[src/rtl/sysid_read_arbiter_if.sv]
// Bus bundle between two Avalon-MM read masters, the arbiter and one shared read-only slave.
// The arbiter uses the "slave" modport; the "master" modport is the requester/slave-model side.
interface sysid_read_arbiter_if #(
    parameter int DATA_W = 32,
    parameter int ADDR_W = 1
);
    logic [ADDR_W-1:0] m0_address;
    logic              m0_read;
    logic              m0_waitrequest;
    logic [DATA_W-1:0] m0_readdata;
    logic              m0_readdatavalid;
    logic [ADDR_W-1:0] m1_address;
    logic              m1_read;
    logic              m1_waitrequest;
    logic [DATA_W-1:0] m1_readdata;
    logic              m1_readdatavalid;
    logic [ADDR_W-1:0] s_address;
    logic [DATA_W-1:0] s_readdata;

    modport slave (
        input  m0_address, m0_read, m1_address, m1_read, s_readdata,
        output m0_waitrequest, m0_readdata, m0_readdatavalid,
               m1_waitrequest, m1_readdata, m1_readdatavalid, s_address
    );

    modport master (
        output m0_address, m0_read, m1_address, m1_read, s_readdata,
        input  m0_waitrequest, m0_readdata, m0_readdatavalid,
               m1_waitrequest, m1_readdata, m1_readdatavalid, s_address
    );
endinterface

[src/rtl/sysid_read_arbiter.sv]
// Round-robin arbiter sharing one fixed-latency read-only slave between two read masters.
// One transaction in flight at a time: IDLE -> ISSUE -> WAIT*L -> RESP -> IDLE.
module sysid_read_arbiter #(
    parameter int DATA_W        = 32,
    parameter int ADDR_W        = 1,
    parameter int SLAVE_LATENCY = 0
) (
    input  logic                 clock_i,
    input  logic                 reset_n_i,
    sysid_read_arbiter_if.slave  bus
);
    typedef enum logic [1:0] {IDLE, ISSUE, WAIT, RESP} state_e;

    localparam logic [1:0] LAT = SLAVE_LATENCY[1:0];

    state_e            state_q;
    logic              last_grant_q;
    logic              grant_q;
    logic [1:0]        cnt_q;
    logic [ADDR_W-1:0] s_addr_q;
    logic [DATA_W-1:0] rdata_q;
    logic [1:0]        rvalid_q;

    logic idle, win0, win1;

    // On contention the master that did not win last time gets the slot.
    assign idle = (state_q == IDLE);
    assign win0 = bus.m0_read && (!bus.m1_read || last_grant_q);
    assign win1 = bus.m1_read && (!bus.m0_read || !last_grant_q);

    assign bus.m0_waitrequest   = !(reset_n_i && idle && win0);
    assign bus.m1_waitrequest   = !(reset_n_i && idle && win1);
    assign bus.m0_readdata      = rdata_q;
    assign bus.m1_readdata      = rdata_q;
    assign bus.m0_readdatavalid = rvalid_q[0];
    assign bus.m1_readdatavalid = rvalid_q[1];
    assign bus.s_address        = s_addr_q;

    always_ff @(posedge clock_i or negedge reset_n_i) begin
        if (!reset_n_i) begin
            state_q      <= IDLE;
            last_grant_q <= 1'b1;
            grant_q      <= 1'b0;
            cnt_q        <= 2'd0;
            s_addr_q     <= '0;
            rdata_q      <= '0;
            rvalid_q     <= 2'b00;
        end else begin
            case (state_q)
                IDLE: begin
                    if (win0 || win1) begin
                        s_addr_q     <= win0 ? bus.m0_address : bus.m1_address;
                        grant_q      <= win1;
                        last_grant_q <= win1;
                        state_q      <= ISSUE;
                    end
                end
                ISSUE: begin
                    if (SLAVE_LATENCY == 0) begin
                        rdata_q  <= bus.s_readdata;
                        rvalid_q <= grant_q ? 2'b10 : 2'b01;
                        state_q  <= RESP;
                    end else begin
                        cnt_q   <= 2'd1;
                        state_q <= WAIT;
                    end
                end
                WAIT: begin
                    // Data is sampled on the last of the SLAVE_LATENCY wait cycles.
                    if (cnt_q == LAT) begin
                        rdata_q  <= bus.s_readdata;
                        rvalid_q <= grant_q ? 2'b10 : 2'b01;
                        state_q  <= RESP;
                    end else begin
                        cnt_q <= cnt_q + 2'd1;
                    end
                end
                RESP: begin
                    rvalid_q <= 2'b00;
                    state_q  <= IDLE;
                end
                default: state_q <= IDLE;
            endcase
        end
    end
endmodule

[src/flat_wrapper.sv]
// flat-port wrapper written by rule: the top's interface ports become plain ports
module sysid_read_arbiter_flat 
#(
    parameter int DATA_W        = 32,
    parameter int ADDR_W        = 1,
    parameter int SLAVE_LATENCY = 0
)
  (clock_i, reset_n_i, bus_m0_address, bus_m0_read, bus_m1_address, bus_m1_read, bus_s_readdata, bus_m0_waitrequest, bus_m0_readdata, bus_m0_readdatavalid, bus_m1_waitrequest, bus_m1_readdata, bus_m1_readdatavalid, bus_s_address);
  sysid_read_arbiter_if #(.DATA_W(DATA_W), .ADDR_W(ADDR_W)) bus_i ();
  input  logic clock_i;
  input  logic reset_n_i;
  input wire logic [$bits(bus_i.m0_address)-1:0] bus_m0_address;
  input wire logic [$bits(bus_i.m0_read)-1:0] bus_m0_read;
  input wire logic [$bits(bus_i.m1_address)-1:0] bus_m1_address;
  input wire logic [$bits(bus_i.m1_read)-1:0] bus_m1_read;
  input wire logic [$bits(bus_i.s_readdata)-1:0] bus_s_readdata;
  output wire logic [$bits(bus_i.m0_waitrequest)-1:0] bus_m0_waitrequest;
  output wire logic [$bits(bus_i.m0_readdata)-1:0] bus_m0_readdata;
  output wire logic [$bits(bus_i.m0_readdatavalid)-1:0] bus_m0_readdatavalid;
  output wire logic [$bits(bus_i.m1_waitrequest)-1:0] bus_m1_waitrequest;
  output wire logic [$bits(bus_i.m1_readdata)-1:0] bus_m1_readdata;
  output wire logic [$bits(bus_i.m1_readdatavalid)-1:0] bus_m1_readdatavalid;
  output wire logic [$bits(bus_i.s_address)-1:0] bus_s_address;
  assign bus_i.m0_address = bus_m0_address;
  assign bus_i.m0_read = bus_m0_read;
  assign bus_i.m1_address = bus_m1_address;
  assign bus_i.m1_read = bus_m1_read;
  assign bus_i.s_readdata = bus_s_readdata;
  assign bus_m0_waitrequest = bus_i.m0_waitrequest;
  assign bus_m0_readdata = bus_i.m0_readdata;
  assign bus_m0_readdatavalid = bus_i.m0_readdatavalid;
  assign bus_m1_waitrequest = bus_i.m1_waitrequest;
  assign bus_m1_readdata = bus_i.m1_readdata;
  assign bus_m1_readdatavalid = bus_i.m1_readdatavalid;
  assign bus_s_address = bus_i.s_address;
  sysid_read_arbiter #(.DATA_W(DATA_W), .ADDR_W(ADDR_W), .SLAVE_LATENCY(SLAVE_LATENCY)) u_core (.clock_i(clock_i), .reset_n_i(reset_n_i), .bus(bus_i));
endmodule
[config.mk]
export PLATFORM = ihp-sg13g2
export DESIGN_NAME = sysid_read_arbiter_flat
export DESIGN_NICKNAME = d
export VERILOG_FILES = /design/src/rtl/sysid_read_arbiter_if.sv /design/src/rtl/sysid_read_arbiter.sv /design/src/flat_wrapper.sv
export SDC_FILE = /design/constraint.sdc
export NUM_CORES = 1
export LEC_CHECK = 0
export BUFFER_PORTS_ARGS = -buffer_cell sg13g2_buf_2
export CAP_MARGIN = 20
export CORE_ASPECT_RATIO = 0.8
export CORE_UTILIZATION = 46
export CTS_CLUSTER_DIAMETER = 30
export CTS_CLUSTER_SIZE = 6
export DETAILED_ROUTE_END_ITERATION = 10
export GPL_TIMING_DRIVEN = 0
export HOLD_SLACK_MARGIN = 0.05
export PLACE_DENSITY = 0.81
export SLEW_MARGIN = 30
export SYNTH_ARGS = -nofsm -noshare
export SYNTH_HDL_FRONTEND = slang
export SYNTH_SLANG_ARGS = --single-unit
[constraint.sdc]
create_clock -name clock_i -period 1.2 [get_ports clock_i]
set_input_delay 0.12 -clock clock_i [delete_from_list [all_inputs] [get_ports clock_i]]
set_output_delay 0.12 -clock clock_i [all_outputs]
set_load 0.02 [all_outputs]
==> metrics.yaml, run 1 <==
outcome:
  status: "finished clean"
synth:
  synth_common_cells: "41 x dfrbpq_1, 33 x mux2_1, 32 x buf_1"
  ys_seq_area_frac: 0.593
  avgSynthCellArea_sq_um: 22.0
  yosys.area.top_type_share: 0.593
  yosysWarnings: 1
  synthTopCellsByArea: "dfrbpq_1 59%, mux2_1 18%, buf_1 6.9%"
  yosys.area_share.simple: 0.0589
  muxShareOfSynthArea: 0.194
  synth_comb_area_leader: "multiplexers"
  synth_area_leader_cell: "dfrbpq_1"
  ys.flop_type: "dfrbpq_1"
  ys_types: 24
  syn_nets: 192
  synthCells: 154
  synth-xor-area-share: 0.00428
  ys_ff_latch: 41
  synthesis.area_sq_um: 3390
  synth_compound_area_frac: 0.0375
  post-synth-top-count-cell: "dfrbpq_1"
power:
  leakage_nw: 170
  ir_drop_mv: 12.8
  powerDensity_nw_per_um2: 1500
worst_setup_path:
  cp_max_fo: 8
  rrSetupSlack_ns: 0.08
  required_ns: 1.30
  r2r-end: "u_core.bus.m0_readdata[11]"
  arrival_ns: 1.22
  r2r_start: "u_core.state_q[0]"
  r2r_cells: 8
  crit_path_end_kind: "register"
  crit_path_start_kind: "register"
  critPathKind: "reg2reg"
  crit_start: "u_core.state_q[0]"
floorplan:
  num_rows: 19
  initial_core_util: 0.494
  num_io_pins: 107
  die_x_microns: 131
  tap_cells: 0
  design.core.area_sq_um: 6860
  die_h_microns: 112
  dieArea_sq_um: 14600
global_routing:
  grt_max_degree: 9
  first_global_vias: 1597
  grtUsageTotal: 0.0698
  grt_pass1_wl_microns: 11100
  antenna_found_initial: 0
  grt_overflow: 0
sta:
  timing.final.crit_share: 0.933
  fin_crit_ns: 1.12
  final_max_slew_viol_count: 0
  worstMarginPinSlew_ns: 0.239
  finalSetupViolCount: 0
  rsz0062_at_grt: "false"
  setup-tns-final_ns: 0
  relSlewSlack: 0.905
  fmax_ghz: 0.893
  holdWs_ns: 0.0766
  skew_ns: 0.00380
  hold_viol: 0
  drv_fanout: 0
cells_and_area:
  postLayoutCoreUtil: 0.683
  diodes: 0
  multi_input_area_sq_um: 1010
  post-route-cell-area_sq_um: 4680
  drive_gt1_frac: 0.464
  seqCellArea_sq_um: 2010
  syn2layout_area_growth_pct: 38.2
  nets: 324
  fillCellCount: 340
detailed_routing:
  first_pass_iters: 4
  drc: 0
  drt-total-wl_microns: 7330
  drt-wirelength-per-cell_microns: 25.2
  drt-vias-per-instance: 4.95
  via_count: 1441
  drt_iter0_markers: 61
  drtAntennaViolNets: 0
cts:
  cts.sinks: 41
  clk_pin_slew_ns: 0.04
  cts_buffers: 9
  clockBufferDepth: 2
  cts_tree: "done"
  cts_hold_buf: 0
  htreeDepth: 3
  clock_latency_ns: 0.22
  root_buffer: "buf_4"
worst_hold_path:
  holdPathStages: 3
  min-delay-start: "bus_m1_address"
  holdCritPathClass: "in2reg"
  min_to: "u_core.bus.s_address"
placed_design:
  place_congestion: 0.575
  detailed_place.area_sq_um: 4440
  io_buffers: 106
  hpwlAfterDp_microns: 6020
job:
  maxCapViolCount: 0
## layout make-up
cell class | count | area share
Sequential cell | 41 | 0.429
Clock buffer | 9 | 0.0279
Buffer | 36 | 0.0744
Inverter | 6 | 0.00697
Timing Repair Buffer | 121 | 0.239
Multi-Input combinational cell | 71 | 0.215
Clock inverter | 7 | 0.00814
## cells in the final DEF, fill, tap and decap left out
master and n:
nor2_1 1, buf_4 13, o21ai_1 7, buf_2 107, dfrbpq_1 41, nor2b_1 1
a22oi_1 2, nand2b_1 5, nor3_1 1, buf_16 1, a21o_1 1, inv_1 13
nor2_2 2, mux2_1 33, xnor2_1 1, nand3_1 1, nand2_1 4, a21oi_2 1
mux2_2 3, and2_1 2, buf_1 41, nor2b_2 2, buf_8 4, a221oi_1 1
or2_2 2, nand4_1 1
## per-stage QoR
stage | worst slack [ns] | std cells | total power, mW
2_1_floorplan | 0.279 | 154 | 5.11
4_1_cts | 0.00500 | 291 | 7.04
5_1_grt | 0.0273 | 291 | 7.38
6_report | 0.0798 | 291 | 7.00
3_3_place_gp | 0.139 | 260 | 6.20
3_5_place_dp | -0.263 | 272 | 6.31
## report_power, final
group | total, mW | internal, mW | switching, mW
registers | 3.05 | 2.76 | 0.289
logic | 3.36 | 1.81 | 1.54
clock network | 0.598 | 0.293 | 0.305
total | 7.00 | 4.86 | 2.14
## metal layers
layer   GRT usage  wire length [microns]
Metal5          0                      3
Metal4          0                     54
Metal3      0.118                   3440
Metal2      0.167                   3830
## registers in the layout, indices dropped and copies added (netlist names)
| signal | flops |
|---|---|
| u_core.state_q | 2 |
| u_core.cnt_q | 2 |
| u_core.grant_q | 1 |
| u_core.bus.m0_readdata | 32 |
| u_core.rvalid_q | 2 |
| u_core.last_grant_q | 1 |
| u_core.bus.s_address | 1 |
## worst max-delay path by stage
stage	slack (ns)	endpoint	cells after the start
2_1_floorplan	0.28	u_core.bus.m0_readdata[0]	5
6_report	0.08	u_core.bus.m0_readdata[11]	8
4_1_cts	0.005	u_core.bus.m0_readdata[1]	8
3_3_place_gp	0.14	bus_m1_waitrequest	3
3_5_place_dp	-0.26	u_core.bus.m0_readdata[28]	7
5_1_grt	0.03	u_core.bus.m0_readdata[25]	8
## logic make-up after synthesis
logic type                count (synthesis)
buffers and inverters                    42
DFF                                      41
muxes                                    36
and+or+nand+nor                          22
AOI/OAI and AO/OA                        12
xor gates and xnor gates                  1
## worst max-delay path: stages (launching register included)
cell and delay (ns):
dfrbpq_1 0.21, buf_16 0.09, buf_4 0.09, nor2b_2 0.09, a21oi_2 0.08, buf_8 0.10
buf_8 0.07, buf_4 0.11, mux2_1 0.17
## timing repair
action | CTS | global route
resized for setup | 6 | 5
setup endpoints to repair | 25 | 24
pin swaps | 1 | 0
setup buffers | 3 | 0
endpoints found under the hold margin | 0 | 0
(Power assumes the default switching activity.)
==> inputs of run 2 (changes only) <==
--- a/config.mk
+++ b/config.mk
@@ -8,13 +8,13 @@
 export BUFFER_PORTS_ARGS = -buffer_cell sg13g2_buf_2
 export CAP_MARGIN = 20
 export CORE_ASPECT_RATIO = 0.8
-export CORE_UTILIZATION = 46
+export CORE_UTILIZATION = 48
 export CTS_CLUSTER_DIAMETER = 30
 export CTS_CLUSTER_SIZE = 6
 export DETAILED_ROUTE_END_ITERATION = 10
 export GPL_TIMING_DRIVEN = 0
 export HOLD_SLACK_MARGIN = 0.05
-export PLACE_DENSITY = 0.81
+export PLACE_DENSITY = 0.84
 export SLEW_MARGIN = 30
 export SYNTH_ARGS = -nofsm -noshare
 export SYNTH_HDL_FRONTEND = slang
==> constraint.sdc (replaced) <==
create_clock -name clock_i -period 1.3 [get_ports clock_i]
set_input_delay 0.13 -clock clock_i [delete_from_list [all_inputs] [get_ports clock_i]]
set_output_delay 0.13 -clock clock_i [all_outputs]
set_load 0.02 [all_outputs]
==> metrics.yaml, run 2 (synthesis gave the netlist of run 1 again) <==
outcome:
  status: "finished clean"
placed_design:
  detailed_place.area_sq_um: 4440
  io_buffers: 106
  place_congestion: 0.518
  hpwlAfterDp_microns: 6000
global_routing:
  grt_pass1_wl_microns: 10700
  antenna_found_initial: 0
  first_global_vias: 1543
  grtUsageTotal: 0.0693
  grt_overflow: 0
  grt_max_degree: 9
sta:
  skew_ns: 0.00320
  hold_viol: 0
  finalSetupViolCount: 0
  fmax_ghz: 0.838
  rsz0062_at_grt: "false"
  drv_fanout: 0
  worstMarginPinSlew_ns: 0.239
  setup-tns-final_ns: 0
  timing.final.crit_share: 0.918
  fin_crit_ns: 1.19
  final_max_slew_viol_count: 0
  relSlewSlack: 0.905
floorplan:
  initial_core_util: 0.504
  tap_cells: 0
  dieArea_sq_um: 14200
  die_h_microns: 110
  design.core.area_sq_um: 6720
  num_rows: 19
  die_x_microns: 129
  num_io_pins: 107
detailed_routing:
  routed-wl-metal4_microns: 105
  drtAntennaViolNets: 0
  metal3WireLength_microns: 3200
  drt-total-wl_microns: 7200
  wl_metal2_microns: 3900
  via_count: 1426
  drt-vias-per-instance: 4.88
  drt_iter0_markers: 69
  top_layer: "Metal4"
  first_pass_iters: 4
  drt-wirelength-per-cell_microns: 24.7
  drc: 0
cts:
  cts_hold_buf: 0
  root_buffer: "buf_4"
  cts.sinks: 41
  cts_tree: "done"
  clock_latency_ns: 0.22
  clk_pin_slew_ns: 0.04
  htreeDepth: 3
  clockBufferDepth: 2
  cts_buffers: 9
cells_and_area:
  syn2layout_area_growth_pct: 37.7
  drive_gt1_frac: 0.462
  post-route-cell-area_sq_um: 4670
  final_cell_mix: "111 x buf_2, 42 x buf_1, 41 x dfrbpq_1"
  nets: 325
  largest_register_ffs: 32
  postLayoutCoreUtil: 0.694
  layout_commonest_cell: "buf_2"
  fillCellCount: 334
  diodes: 0
power:
  power.switching_mw: 1.95
  ir_drop_mv: 7.64
  seq_power_share: 0.440
  total_power_mw: 6.40
  powerDensity_nw_per_um2: 1370
  clkPwrFrac: 0.086
  power.internal_mw: 4.45
  swShare: 0.305
  p_comb_frac: 0.474
  leakage_nw: 161
worst_setup_path:
  arrival_ns: 1.30
  cpPeakStageDelay_ns: 0.21
  crit_path_start_kind: "register"
  r2r_cells: 8
  crit_path_end_kind: "register"
  cp_slowest_cell: "dfrbpq_1"
  crit_chain: "buf_16 -> buf_2 -> nor2b_2 -> a21oi_2 -> buf_8 -> buf_8 -> buf_2 -> mux2_1"
  cp_max_fo: 8
  critPathKind: "reg2reg"
  required_ns: 1.41
worst_hold_path:
  holdPathStages: 3
  holdCritPathClass: "in2reg"
job:
  maxCapViolCount: 0
run 2: cell types whose count changed in the layout (fill, tap and decap cells not counted), sizes merged:
| cell | change |
|---|---|
| buf | +1 |
run 2: path summary, 6_finish.rpt:
| kind | to | start | slack (ns) |
|---|---|---|---|
| max | u_core.bus.m0_readdata[2] | u_core.state_q[0] | 0.11 |
| min | u_core.bus.s_address | bus_m1_address | 0.08 |
| max reg2reg | u_core.bus.m0_readdata[2] | u_core.state_q[0] | 0.11 |
| min reg2reg | u_core.bus.s_address | u_core.bus.s_address | 0.30 |
| max in group asynchronous | u_core.cnt_q[0] | reset_n_i | 0.68 |
| min in group asynchronous | u_core.bus.m0_readdata[29] | reset_n_i | 0.23 |
run 2: through the flow:
step                      cells  hold slack, ns  setup slack (ns)
after CTS                   289          0.0704            0.0277
after global placement      260           0.290             0.198
after global routing        292          0.0621            0.0362
after floorplan             154           0.227             0.379
final                       292          0.0792             0.107
after detailed placement    272           0.295            -0.115
run 2: final cells by class:
class	count	area [sq um]	area share
flip-flops and latches	41	2010	0.430
inverters	6	32.7	0.00700
clock buffers	9	131	0.0280
plain buffers	36	348	0.0746
repair buffers	122	1100	0.236
multi-input cells	71	1010	0.216
clock inverters	7	38.1	0.00816
run 2: power by group through the flow:
stage	registers, mW	logic (mW)	clock network (mW)
6_report	2.82	3.04	0.548
5_1_grt	2.89	3.24	0.616
4_1_cts	2.83	3.05	0.566
3_5_place_dp	2.85	2.97	0
3_3_place_gp	2.85	2.86	0
2_1_floorplan	3.09	1.62	0
run 2: routing by layer:
metal | track usage | vias up
Metal4 | 0 | 0
Metal1 | - | 798
Metal3 | 0.105 | 16
Metal2 | 0.180 | 612
Metal5 | 0 | -
run 2: repair_timing:
item                       in CTS  in global routing
setup endpoints to repair      24                 26
gates resized for setup         3                  4
pin swaps                       1                  0
hold endpoints to repair        0                  0
setup buffers                   1                  3
run 2: critical path: cells and delay by family, from the launching register on:
| family | cells | cell delay [ns] |
|---|---|---|
| AO/OA/AOI/OAI | 1 | 0.08 |
| buffers and inverters | 5 | 0.51 |
| multiplexers | 1 | 0.19 |
| AND/OR/NAND/NOR | 1 | 0.11 |
| flip-flops | 1 | 0.21 |
==> inputs of run 3 (changes only) <==
--- a/config.mk
+++ b/config.mk
@@ -7,14 +7,16 @@
 export LEC_CHECK = 0
 export BUFFER_PORTS_ARGS = -buffer_cell sg13g2_buf_2
 export CAP_MARGIN = 20
+export CELL_PAD_IN_SITES_DETAIL_PLACEMENT = 1
+export CELL_PAD_IN_SITES_GLOBAL_PLACEMENT = 2
 export CORE_ASPECT_RATIO = 0.8
-export CORE_UTILIZATION = 48
+export CORE_UTILIZATION = 32
 export CTS_CLUSTER_DIAMETER = 30
 export CTS_CLUSTER_SIZE = 6
 export DETAILED_ROUTE_END_ITERATION = 10
 export GPL_TIMING_DRIVEN = 0
 export HOLD_SLACK_MARGIN = 0.05
-export PLACE_DENSITY = 0.84
+export PLACE_DENSITY_LB_ADDON = 0.1
 export SLEW_MARGIN = 30
 export SYNTH_ARGS = -nofsm -noshare
 export SYNTH_HDL_FRONTEND = slang
==> metrics.yaml, run 3 (synthesis gave the netlist of run 1 again) <==
floorplan:
  dieArea_sq_um: 19100
  num_io_pins: 107
  design.core.area_sq_um: 9970
  num_rows: 23
  die_x_microns: 150
  tap_cells: 0
  die_h_microns: 127
  initial_core_util: 0.340
cells_and_area:
  final_cell_mix: "110 x buf_2, 45 x buf_1, 41 x dfrbpq_1"
  syn2layout_area_growth_pct: 38.5
  drive_gt1_frac: 0.453
  multi_input_area_sq_um: 1000
  diodes: 0
  nets: 329
  layout_commonest_cell: "buf_2"
  seqCellArea_sq_um: 2010
  final_cells: 296
  postLayoutCoreUtil: 0.471
  fillCellCount: 681
  largest_register_ffs: 32
sta:
  finalSetupViolCount: 0
  fin_crit_ns: 1.21
  drv_fanout: 0
  skew_ns: 0.00292
  fmax_ghz: 0.828
  relSlewSlack: 0.906
  timing.final.crit_share: 0.929
  worst_slack_ns: 0.0924
  final_max_slew_viol_count: 0
  holdWs_ns: 0.0734
  worstMarginPinSlew_ns: 0.235
  rsz0062_at_grt: "false"
  hold_viol: 0
worst_setup_path:
  critPathKind: "reg2reg"
  cp_slowest_cell: "dfrbpq_1"
  crit_path_end_kind: "register"
  r2r_cells: 8
  cpMostUsedCell: "buf_2"
  required_ns: 1.41
  cp_max_fo: 8
  crit_path_start_kind: "register"
  arrival_ns: 1.32
  cpPeakStageDelay_ns: 0.21
  crit_chain: "buf_16 -> buf_2 -> nor2b_1 -> a21oi_2 -> buf_2 -> buf_8 -> buf_4 -> mux2_1"
placed_design:
  place_congestion: 0.505
  hpwlAfterDp_microns: 6480
  dp_worst_setup_slack_ns: -0.160
  place_inst: 273
  io_buffers: 106
global_routing:
  grtUsageTotal: 0.0560
  antenna_found_initial: 0
  grt_pass1_wl_microns: 11600
  first_global_vias: 1593
  grt_overflow: 0
  grt_max_degree: 9
power:
  ir_drop_mv: 13.4
  powerDensity_nw_per_um2: 1380
  total_power_mw: 6.47
  leakage_nw: 336
cts:
  root_buffer: "buf_4"
  clk_pin_slew_ns: 0.05
  cts_buffers: 9
  clockBufferDepth: 2
  cts_tree: "done"
  cts.sinks: 41
  clock_latency_ns: 0.23
  htreeDepth: 3
worst_hold_path:
  holdPathStages: 3
  holdCritPathClass: "in2reg"
detailed_routing:
  via_count: 1463
  drc: 0
  drt-vias-per-instance: 4.94
  drt-total-wl_microns: 8020
  drtAntennaViolNets: 0
  drt_iter0_markers: 46
  first_pass_iters: 4
  drt-wirelength-per-cell_microns: 27.1
job:
  maxCapViolCount: 0
outcome:
  status: "finished clean"
run 3: cell count changes in the layout (fill, tap and decap cells not counted):
cell	change
buf_1	+3
buf_2	-1
buf_4	+3
buf_8	-1
nor2_1	+1
nor2_2	-1
nor2b_1	+1
nor2b_2	-1
run 3: report_power, final:
part | internal [mW] | switching [mW]
registers | 2.55 | 0.264
clock network | 0.271 | 0.311
logic | 1.66 | 1.43
run 3: worst paths after layout:
check | startpoint | end | slack, ns
max | u_core.state_q[0] | u_core.bus.m0_readdata[19] | 0.09
min | bus_m1_address | u_core.bus.s_address | 0.07
max reg2reg | u_core.state_q[0] | u_core.bus.m0_readdata[19] | 0.09
min reg2reg | u_core.state_q[1] | u_core.state_q[0] | 0.28
max in group asynchronous | reset_n_i | u_core.bus.m0_readdata[19] | 0.57
min in group asynchronous | reset_n_i | u_core.state_q[0] | 0.19
run 3: critical path, delay by kind of cell, from the launching register on:
kind,cells,cell delay (ns)
simple gates,1,0.10
buf+inv,5,0.50
mux,1,0.17
compound gates,1,0.11
flops,1,0.21
run 3: metrics by stage:
stage,cell area (sq um),TNS (ns)
2_1_floorplan,3390,0
3_3_place_gp,4350,0
3_5_place_dp,4450,-3.69
4_1_cts,4650,0
5_1_grt,4690,0
6_report,4690,0
run 3: metal layers:
| layer | share of wire | GRT usage | routed length (microns) |
|---|---|---|---|
| Metal2 | 0.56 | 0.142 | 4460 |
| Metal3 | 0.44 | 0.0875 | 3550 |
| Metal4 | 0.0011 | 0 | 9 |
| Metal5 | 0 | 0 | 0 |
run 3: layout make-up:
type / instances / share of cell area
timing repair buffer: 126 / 0.242
clock inverter: 7 / 0.00812
buffer: 36 / 0.0742
multi-input combinational: 71 / 0.213
sequential: 41 / 0.428
clock buffer: 9 / 0.0278
inverter: 6 / 0.00696
run 3: what timing repair did:
item                       CTS  global route
gates resized for setup      4             3
setup buffers                3             4
pin swaps                    1             0
hold buffers                 0             0
setup endpoints to repair   24            23
